## src/rtl/lut_cfg_loader_if.sv

```systemverilog
// lut_cfg_if: valid/ready config word stream feeding lut_cfg_loader.
interface lut_cfg_if #(
    parameter int CONFIG_WIDTH = 1
);
    logic                    s_valid;
    logic                    s_ready;
    logic [CONFIG_WIDTH-1:0] s_data;
    modport master (output s_valid, output s_data, input s_ready);
    modport slave  (input s_valid, input s_data, output s_ready);
endinterface

```

## src/rtl/lut_cfg_loader.sv

```systemverilog
// lut_cfg_loader: shifts a config bitstream into a daisy-chained LUT group and reports completion.
// Define LUT_CFG_READBACK_EN to add a recirculating readback pass that checks an XOR-fold of the chain.
module lut_cfg_loader #(
    parameter int NUM_LUTS     = 1,
    parameter int LUT_NINPUTS  = 4,
    parameter int CONFIG_WIDTH = 1,
    localparam int TOTAL_BEATS = NUM_LUTS * (2 ** LUT_NINPUTS) / CONFIG_WIDTH,
    localparam int BW          = $clog2(TOTAL_BEATS + 1)
) (
    input  logic                    clk,
    input  logic                    rst,
    input  logic                    start,
    lut_cfg_if.slave                s,
    output logic                    config_en,
    output logic [CONFIG_WIDTH-1:0] config_in,
    input  logic [CONFIG_WIDTH-1:0] config_out,
    output logic                    busy,
    output logic                    done,
    output logic                    cfg_err,
    output logic [BW-1:0]           beat_count
);
    if (((2 ** LUT_NINPUTS) % CONFIG_WIDTH) != 0) begin : g_bad_width
        $error("CONFIG_WIDTH must divide 2**LUT_NINPUTS");
    end

    typedef enum logic [1:0] {IDLE, LOAD, VERIFY, DONE} state_t;
    state_t state;
    logic   hs, last;

    assign hs        = s.s_valid && s.s_ready;
    assign last      = beat_count == BW'(TOTAL_BEATS - 1);
    // VERIFY recirculates the tail back into the head so the chain ends where it started
    assign config_en = hs || state == VERIFY;
    assign config_in = state == LOAD ? s.s_data : state == VERIFY ? config_out : '0;

`ifdef LUT_CFG_READBACK_EN
    logic [CONFIG_WIDTH-1:0] chk_in, chk_out;
`else
    assign cfg_err = 1'b0;
`endif

    always_ff @(posedge clk or posedge rst) begin
        if (rst) begin
            state      <= IDLE;
            beat_count <= '0;
            busy       <= 1'b0;
            done       <= 1'b0;
            s.s_ready  <= 1'b0;
`ifdef LUT_CFG_READBACK_EN
            cfg_err    <= 1'b0;
            chk_in     <= '0;
            chk_out    <= '0;
`endif
        end else begin
            case (state)
                IDLE, DONE: begin
                    if (start) begin
                        state      <= LOAD;
                        beat_count <= '0;
                        s.s_ready  <= 1'b1;
                        busy       <= 1'b1;
                        done       <= 1'b0;
`ifdef LUT_CFG_READBACK_EN
                        cfg_err    <= 1'b0;
                        chk_in     <= '0;
`endif
                    end
                end
                LOAD: begin
                    if (hs) begin
                        beat_count <= beat_count + BW'(1);
`ifdef LUT_CFG_READBACK_EN
                        chk_in     <= chk_in ^ s.s_data;
                        if (last) begin
                            state      <= VERIFY;
                            beat_count <= '0;
                            s.s_ready  <= 1'b0;
                            chk_out    <= '0;
                        end
`else
                        if (last) begin
                            state     <= DONE;
                            s.s_ready <= 1'b0;
                            busy      <= 1'b0;
                            done      <= 1'b1;
                        end
`endif
                    end
                end
                default: begin
`ifdef LUT_CFG_READBACK_EN
                    beat_count <= beat_count + BW'(1);
                    chk_out    <= chk_out ^ config_out;
                    if (last) begin
                        state   <= DONE;
                        busy    <= 1'b0;
                        done    <= 1'b1;
                        cfg_err <= chk_in != (chk_out ^ config_out);
                    end
`else
                    state <= IDLE;
`endif
                end
            endcase
        end
    end
endmodule

```

## src/flat_wrapper.sv

```systemverilog
// flat-port wrapper written by rule: the top's interface ports become plain ports
module lut_cfg_loader_flat 
#(
    parameter int NUM_LUTS     = 1,
    parameter int LUT_NINPUTS  = 4,
    parameter int CONFIG_WIDTH = 1,
    localparam int TOTAL_BEATS = NUM_LUTS * (2 ** LUT_NINPUTS) / CONFIG_WIDTH,
    localparam int BW          = $clog2(TOTAL_BEATS + 1)
)
  (clk, rst, start, config_en, config_in, config_out, busy, done, cfg_err, beat_count, s_s_valid, s_s_data, s_s_ready);
  lut_cfg_if #(.CONFIG_WIDTH(CONFIG_WIDTH)) s_i ();
  input  logic clk;
  input  logic rst;
  input  logic start;
  output logic config_en;
  output logic [CONFIG_WIDTH-1:0] config_in;
  input  logic [CONFIG_WIDTH-1:0] config_out;
  output logic busy;
  output logic done;
  output logic cfg_err;
  output logic [BW-1:0] beat_count;
  input wire logic [$bits(s_i.s_valid)-1:0] s_s_valid;
  input wire logic [$bits(s_i.s_data)-1:0] s_s_data;
  output wire logic [$bits(s_i.s_ready)-1:0] s_s_ready;
  assign s_i.s_valid = s_s_valid;
  assign s_i.s_data = s_s_data;
  assign s_s_ready = s_i.s_ready;
  lut_cfg_loader #(.NUM_LUTS(NUM_LUTS), .LUT_NINPUTS(LUT_NINPUTS), .CONFIG_WIDTH(CONFIG_WIDTH)) u_core (.clk(clk), .rst(rst), .start(start), .s(s_i), .config_en(config_en), .config_in(config_in), .config_out(config_out), .busy(busy), .done(done), .cfg_err(cfg_err), .beat_count(beat_count));
endmodule
```

## config.mk

```make
export PLATFORM = asap7
export DESIGN_NAME = lut_cfg_loader_flat
export DESIGN_NICKNAME = d
export VERILOG_FILES = /design/src/rtl/lut_cfg_loader_if.sv /design/src/rtl/lut_cfg_loader.sv /design/src/flat_wrapper.sv
export SDC_FILE = /design/constraint.sdc
export NUM_CORES = 1
export LEC_CHECK = 0
export BUFFER_PORTS_ARGS = -buffer_cell BUFx2_ASAP7_75t_R
export CELL_PAD_IN_SITES_DETAIL_PLACEMENT = 0
export CELL_PAD_IN_SITES_GLOBAL_PLACEMENT = 2
export CORE_MARGIN = 1
export CORE_UTILIZATION = 34
export CORNER = TC
export CTS_CLUSTER_SIZE = 25
export DETAILED_ROUTE_END_ITERATION = 8
export GPL_ROUTABILITY_DRIVEN = 0
export PLACE_DENSITY_LB_ADDON = 0.12
export SLEW_MARGIN = 10
export SYNTH_ARGS = -nofsm -noshare
export SYNTH_HDL_FRONTEND = slang
export SYNTH_SLANG_ARGS = --single-unit
```

## constraint.sdc

```tcl
# times in ps, capacitances in fF
create_clock -name clk -period 370 [get_ports clk]
set_clock_uncertainty 10 [all_clocks]
set_input_delay 18.5 -clock clk [delete_from_list [all_inputs] [get_ports clk]]
set_output_delay 18.5 -clock clk [all_outputs]
set_load 0.5 [all_outputs]
```

* After elaboration in Yosys (flattened, before gate mapping)
Cells that the tools add are included.
** Cells by class
- Add/sub/neg operators :: 1
- Eq/ne operators :: 7
- Multiplexer cells :: 17
- Reductions and logical operators :: 8
** Operator list (count)
- 5-bit 2-to-1 mux :: 2
- 5-bit case mux with 2 select lines :: 1
- 1-bit 2-to-1 mux :: 8
- 2-bit 2-to-1 mux :: 3
- 3-bit AND reduction :: 2
- 5-bit by 1-bit adder with 5-bit output (second input constant) :: 1
- 5-bit by 4-bit == test with 1-bit output (second input constant) :: 1
- 2-bit == test (second input constant) :: 2
- 2-bit by 1-bit inequality test with 1-bit output (second input constant) :: 2
- 1-bit case mux with 2 select lines :: 2
- 2-bit case mux with 2 select lines :: 1
- 4-bit AND reduction :: 1
- 2-bit by 1-bit == test with 1-bit output (second input constant) :: 1
- 2-bit logical NOT :: 1
- 2-bit inequality test (second input constant) :: 1
- 2-bit nonzero test :: 1
- 2-bit OR reduction :: 1
- 1-bit logical AND :: 1
- 1-bit logical OR :: 1
** Storage, ports and cells
- Bits in registers :: 9
- Bits of input ports :: 6
- Output and inout port bits :: 11

* Depth between registers and ports, before layout
Gate-level depths: netlist (run 1).
- Depth after elaboration :: 4
- Mapped depth :: 4

* Worst setup path after synthesis (run 1)
OpenSTA, ideal clock, no wires.
- Path type :: reg-to-reg
- From :: reg u_core.state[1]
- To :: reg u_core.state[1]
- Data arrival time :: 200.1 ps
- Data required time :: 335.7 ps
- Slack :: 135.6 ps
- Stages on the path, launching flop included :: 5
- Period minus slack after synthesis :: 234.4 ps
- Cell sequence :: DFFASRHQNx1 > INVx2 > OR4x1 > OR3x1 > NAND2x1
** Between the ends
- Word-level cells in the longest chain between the ends :: 4
- Elaborated cells between the ends (all ways) :: 9
- Classes of those cells :: 5 x eq/ne; 1 x mux; 3 x reduce/logical
** Ends and longest elaborated chain
- start: declaration :: RTL line lut_cfg_loader.sv:27 : state_t state;
- start signal: assignment :: RTL line lut_cfg_loader.sv:44 : state <= IDLE;
- start signal: assignment :: RTL line lut_cfg_loader.sv:58 : state <= LOAD;
- start signal: assignment :: RTL line lut_cfg_loader.sv:82 : state <= DONE;
- 2-bit == test or 2-bit logical NOT (tied branches) :: RTL line lut_cfg_loader.sv:55 : case (state)
- 2-bit OR reduction :: RTL line lut_cfg_loader.sv:55
- 2-bit inequality test (no source line)
- 3-bit AND reduction (no source line)
Several ways; a longest one is shown, not always the timed one.
A chain may end at the register's enable or synchronous reset.

* Worst setup path after layout (run 1)
- From :: reg u_core.state[0]
- To :: out config_in
** Between the ends
- Word-level cells in the longest chain between the ends :: 3
- Elaborated cells between the ends (all ways) :: 4
- Classes of those cells :: 2 x eq/ne; 2 x mux
** Ends and longest elaborated chain
- 2-bit == test :: RTL line lut_cfg_loader.sv:34 : assign config_in = state == LOAD ? s.s_data : state == VERIFY ? config_out : '0;
- 1-bit 2-to-1 mux :: RTL line lut_cfg_loader.sv:34
- 1-bit 2-to-1 mux * :: RTL line lut_cfg_loader.sv:34
- end: declaration :: RTL line flat_wrapper.sv:16 : output logic [CONFIG_WIDTH-1:0] config_in;
Every way passes the cells marked *; elsewhere a longest branch is shown, timed or not.

==> run metrics, run 1 <==
Syn Area/Cell 0.128 um2; CP peak stage delay 81 ps; CP Max Fanout 7; CTS tree done; Non-Filler Instances 122; GR Overflow Total 0; Tcrit/Tclk final 0.673; post-synth top area share 0.437; count of pins over their slew limit 0; clock tree buffer depth 2; largest family of logic cells by synthesized area compound AO/OA/AOI/OAI gates; Max Cap Viol 0; crit path time final 249 ps; # DRC 0; Placed Cells incl. Taps 116; status finished clean; NetSw 50.7 uW; wire length per cell 1.28 um; first-pass GRT wire length 247 um; Cells after Synth 61; slowest CP cell DFFASRHQNx1; XOR/XNOR Fraction of Synth Area 0.0205; Final Hold Fails 0; worst vdd ir 3.34 mV; adder-cell area share of the yosys netlist 0.0168; post-synthesis cell area 7.82 um2; port buffer count 15; Hold WS 0.434 ps; commonest non-fill, non-tap cell in the layout BUFx2; Clock power frac 0.150; H-tree levels 1; Starting Density 0.358; initial DRC count 0; root buf cell BUFx2; DPL Wire Length 124 um; final net count 95; Buf/Inv on CP 2; Worst Path Required 342 ps; Antenna diodes 0; CP Capture Type output port; Pint 88.9 uW; RSZ-0062 raised after global routing no; Simple-Gate Fraction of Synth Area 0.201; WS Path Type reg -> out; Fmax 4.01 GHz; Layout area overhead 34.9%; top post-synthesis cells by area DFFASRHQNx1 44%, AO21x1 6.7%, INVx1 6.2%; Antenna Nets Post-Route 0; Die Ht 6.79 um; CTS clk-pin slew, worst paths 19 ps; Clock Latency Late Sink 39 ps; vias in the first global route 608; synthesized flop and latch total 9; startpoint types flip-flop; die area 46.2 um2; setup_tns 0 ps; combinational share of power 0.424; CTS Buf Count 3; design area 10.5 um2; count of cell types in the netlist 21; R2R setup slack 124 ps; io pins 17; most frequent cells in the layout 21 x BUFx2, 11 x INVx1, 9 x DFFASRHQNx1, 9 x TIEHIx1, 6 x AO21x1; Synth Warn # 1; post-synthesis compound-gate area fraction 0.226; placed inst area 10.1 um2; largest net degree at the start of global routing 10; Vias per Instance 5.16; clk sinks 9; sequential share of the synthesized area 0.437; CP arrival 221 ps; Post-Route WL 156 um; fraction of final layout cells with drive strength greater than 1 0.352; Die W 6.79 um; Pwr Density 13200 mW/mm2; Top delay family on crit path flip-flops; Synth area leader DFFASRHQNx1; core footprint 21.8 um2; drt pass-1 iters 1; part of the power in registers 0.425; setup repair bufs after CTS 0; Least-Margin Pin Slew 79.4 ps; CP cell instances INVx1 > AND2x2 > AO21x1 > BUFx2; Vias 629; Tot GR Track Use 0.0449; Net Sw Frac 0.363; Setup Viol. Count Final 0; worst hold path type in -> async; P_leak 0.00702 uW; Slew HR 0.752; row count 17
-- power groups by stage --
stage	sequential (uW)	clock, uW	combinational, uW
after global placement	59.5	0	59.6
after CTS	59.0	21.5	59.9
after global routing	60.0	22.2	63.0
final	59.4	21.0	59.3
after detailed placement	59.8	0	59.4
after floorplan	57.0	0	42.4
-- worst register-to-register path: stages, from the launching register on --
cell and delay [ps]:
DFFASRHQNx1 84, INVx2 22, OR4x1 52, OR3x1 43, NAND2x1 18
-- synthesized netlist by cell type --
cell         instances
AND2x2               3
AND3x1               2
AND4x1               1
AO21x1               6
AO21x2               1
AO22x1               1
AOI21x1              2
BUFx2                2
DFFASRHQNx1          9
INVx1               11
INVx2                1
MAJx2                1
NAND2x1              3
OA21x2               3
OAI21x1              4
OR3x1                4
OR4x1                3
OR5x1                1
TIEHIx1              1
TIELOx1              1
XNOR2x2              1
-- timing repair --
item	in CTS	in global routing
resized for setup	0	0
hold endpoints to repair	11	0
setup endpoints to repair	0	0
hold buffers	2	0
-- layout make-up --
| cell class | count | area [um2] |
|---|---|---|
| well taps | 34 | 0.991 |
| inverters | 12 | 0.539 |
| flip-flops and latches | 9 | 3.41 |
| fillers | 127 | 11.3 |
| tie cells | 10 | 0.437 |
| multi-input cells | 36 | 3.63 |
| repair buffers | 17 | 1.24 |
| clock buffers | 4 | 0.292 |
-- worst paths after layout --
| kind | start | end | cells after the start |
|---|---|---|---|
| min | rst | u_core.beat_count[0]$_DFFE_PP0P_ | 3 |
| max in group asynchronous | rst | u_core.state[0]$_DFFE_PP0P_ | 3 |
| max | u_core.state[0]$_DFFE_PP0P_ | config_in | 4 |
| min in group clk | s_s_valid | u_core.beat_count[0]$_DFFE_PP0P_ | 3 |
| max reg2reg | u_core.state[1]$_DFFE_PP0P_ | u_core.state[1]$_DFFE_PP0P_ | 4 |
| min reg2reg | u_core.done$_DFFE_PP0P_ | u_core.done$_DFFE_PP0P_ | 1 |
-- metal layers --
layer | GRT usage | share of wire | routed length [um]
M2 | 0.0817 | 0.38 | 59
M3 | 0.0880 | 0.49 | 77
M4 | 0.0276 | 0.071 | 11
M5 | 0.0244 | 0.051 | 8
M6 | 0 | 0 | 0
M7 | 0 | 0 | 0
-- cells by family after synthesis --
family,count (synthesis)
AO/OA/AOI/OAI,17
XOR/XNOR,1
adder cells (fa/ha/maj),1
buffers and inverters,14
flip-flops,9
other,2
AND/OR/NAND/NOR,17
-- metrics by stage --
| step | utilization | power (uW) | setup WS, ps |
|---|---|---|---|
| 2_1_floorplan | - | 99.4 | 136 |
| 3_3_place_gp | 0.463 | 119 | 124 |
| 3_5_place_dp | 0.463 | 119 | 121 |
| 4_1_cts | 0.483 | 140 | 119 |
| 5_1_grt | 0.483 | 145 | 113 |
| 6_report | 0.483 | 140 | 121 |
-- flip-flops by register name, summed over array words and instances, names as in the netlist --
name	cells
u_core.state	2
u_core.busy	1
u_core.beat_count	5
u_core.done	1
Note: power is estimated with default switching activity, not from simulation.
==> inputs of run 2 (changes only) <==
--- a/config.mk
+++ b/config.mk
@@ -9,7 +9,7 @@
 export CELL_PAD_IN_SITES_DETAIL_PLACEMENT = 0
 export CELL_PAD_IN_SITES_GLOBAL_PLACEMENT = 2
 export CORE_MARGIN = 1
-export CORE_UTILIZATION = 34
+export CORE_UTILIZATION = 28
 export CORNER = TC
 export CTS_CLUSTER_SIZE = 25
 export DETAILED_ROUTE_END_ITERATION = 8
==> constraint.sdc (replaced) <==
# times in ps, capacitances in fF
create_clock -name clk -period 200 [get_ports clk]
set_clock_uncertainty 10 [all_clocks]
set_input_delay 10 -clock clk [delete_from_list [all_inputs] [get_ports clk]]
set_output_delay 10 -clock clk [all_outputs]
set_load 0.5 [all_outputs]
==> run 2 against run 1 <==
  * The flow now finishes with violations (negative setup slack)
  * Register-to-register slack lost 140 ps
  * Worst hold slack gained 3.5 ps
  * Die area grew 15%
  * Critical path type unchanged
==> run metrics, run 2 (synthesized netlist as in run 1, its figures left out) <==
status finished with violations (was finished clean); failing checks negative setup slack; initial DRC count 1 (was 0); commonest non-fill, non-tap cell in the layout BUFx2 (unchanged); fraction of final layout cells with drive strength greater than 1 0.467 (was 0.352); Final Hold Fails 0 (unchanged); startpoint types flip-flop (unchanged); P_leak 0.0102 uW (was 0.00702 uW); Setup Viol. Count Final 10 (was 0); Max Cap Viol 0 (unchanged); Worst Hold Depth 3; io pins 17 (unchanged); Vias per Instance 4.70 (was 5.16); Layout area overhead 59.0% (was 34.9%); Final Total Pwr 300 uW (was 140 uW); biggest regs u_core.beat_count x5, u_core.state x2 (unchanged); Starting Density 0.291 (was 0.358); first-pass GRT wire length 291 um (was 247 um); CP Max Fanout 4 (was 7); worst hold path type in -> reg (was in -> async); WS Path Type reg -> out (unchanged); clock tree buffer depth 2 (unchanged); Tcrit/Tclk final 1.13; Post-Route WL 175 um (was 156 um); CTS clk-pin slew, worst paths 20 ps (was 19 ps); Hold WS 3.91 ps (was 0.434 ps); Antenna Nets Post-Route 0 (unchanged); drt pass-1 iters 3 (was 1); row count 19 (was 17); H-tree levels 1 (unchanged); port buffer count 15 (unchanged); Slew HR 0.747 (was 0.752); Least-Margin Pin Slew 80.8 ps (was 79.4 ps); CTS tree done (unchanged); crit path time final 226 ps; die area 53.0 um2 (was 46.2 um2); wire length per cell 1.21 um (was 1.28 um); Antenna diodes 0 (unchanged); R2R cell count 5 (was 4); CP Capture Type output port (unchanged); worst vdd ir 7.30 mV (was 3.34 mV); vias in the first global route 681 (was 608); max reg flops 5 (unchanged); RSZ-0062 raised after global routing yes (was no); Clock Latency Late Sink 40 ps (was 39 ps); DPL Wire Length 140 um (was 124 um); Tot GR Track Use 0.0449 (about the same); Pwr Density 24100 mW/mm2 (was 13200 mW/mm2); # DRC 0 (unchanged); clk sinks 9 (unchanged); largest reg by FF count u_core.beat_count (unchanged); Die Ht 7.28 um (was 6.79 um); final net count 114 (was 95); CP arrival 206 ps (was 221 ps); largest net degree at the start of global routing 10 (unchanged); CTS Buf Count 3 (unchanged); Vias 682 (was 629); Worst Path Required 180 ps (was 342 ps); Die W 7.28 um (was 6.79 um); Fmax 4.43 GHz; setup ws final -25.9 ps (was 121 ps); most frequent cells in the layout 22 x BUFx2, 17 x BUFx3, 11 x INVx1 (was 21 x BUFx2, 11 x INVx1, 9 x DFFASRHQNx1, 9 x TIEHIx1, 6 x AO21x1); count of pins over their slew limit 0 (unchanged); setup_tns -148 ps (was 0 ps); core footprint 26.9 um2 (was 21.8 um2); GR Overflow Total 0 (unchanged); root buf cell BUFx2 (unchanged)
==> run 2: changes by cell type in the layout (fill, tap and decap cells not counted) <==
cell	before	now
BUFx2	21	22
BUFx6f	0	1
AND2x4	0	1
BUFx3	0	17
AND2x2	3	2
==> run 2: final cells by class <==
type / count / area [um2]
clock buffers: 4 / 0.292
fillers: 155 / 14.4
inverters: 12 / 0.539
multi-input cells: 36 / 3.69
flip-flops and latches: 9 / 3.41
well taps: 38 / 1.11
tie cells: 10 / 0.437
repair buffers: 36 / 2.95
==> run 2: power by group <==
group,total (uW),switching [uW],internal [uW]
logic,160,62.4,97.9
clock network,40.7,20.5,20.2
registers,98.5,18.8,79.7
==> run 2: path summary, 6_finish.rpt <==
kind | start | to | slack [ps]
worst max-delay path | u_core.state[1]$_DFFE_PP0P_ | config_in | -26
worst min-delay path | start | u_core.state[0]$_DFFE_PP0P_ | 4
worst max register to register | u_core.state[0]$_DFFE_PP0P_ | u_core.beat_count[4]$_DFFE_PP0P_ | -20
worst min register to register | u_core.done$_DFFE_PP0P_ | u_core.done$_DFFE_PP0P_ | 48
max in group asynchronous | rst | u_core.state[0]$_DFFE_PP0P_ | 151
min in group asynchronous | rst | u_core.beat_count[0]$_DFFE_PP0P_ | 8
==> run 2: metal layers <==
layer	wire (um)	track usage	part of all wire	vias up
M1	-	-	-	284
M2	65	0.0888	0.37	354
M3	80	0.0832	0.46	28
M4	17	0.0219	0.097	16
M5	11	0.0291	0.063	0
M6	0	0	0	0
M7	0	0	0	-
==> run 2: timing repair <==
| item | in CTS | in global routing |
|---|---|---|
| setup buffers | 4 | 1 |
| gates resized for setup | 3 | 0 |
| hold buffers | 3 | 1 |
| setup endpoints to repair | 10 | 11 |
| pin swaps | 4 | 1 |
| endpoints found under the hold margin | 12 | 1 |
==> run 2: worst max-delay path: stages (launching register included) <==
cell and delay, ps:
DFFASRHQNx1 75, INVx2 17, BUFx6f 19, AND3x1 22
AO21x1 16, BUFx3 16
==> run 2: metrics by stage <==
| step | instances | setup WS [ps] | instance area (um2) | utilization |
|---|---|---|---|---|
| 2_1_floorplan | 69 | -29.6 | 8.16 | - |
| 3_3_place_gp | 132 | -12.3 | 11.3 | 0.419 |
| 3_5_place_dp | 132 | -12.7 | 11.3 | 0.419 |
| 4_1_cts | 143 | -26.0 | 12.3 | 0.456 |
| 5_1_grt | 145 | -34.3 | 12.4 | 0.462 |
| 6_report | 145 | -25.9 | 12.4 | 0.462 |
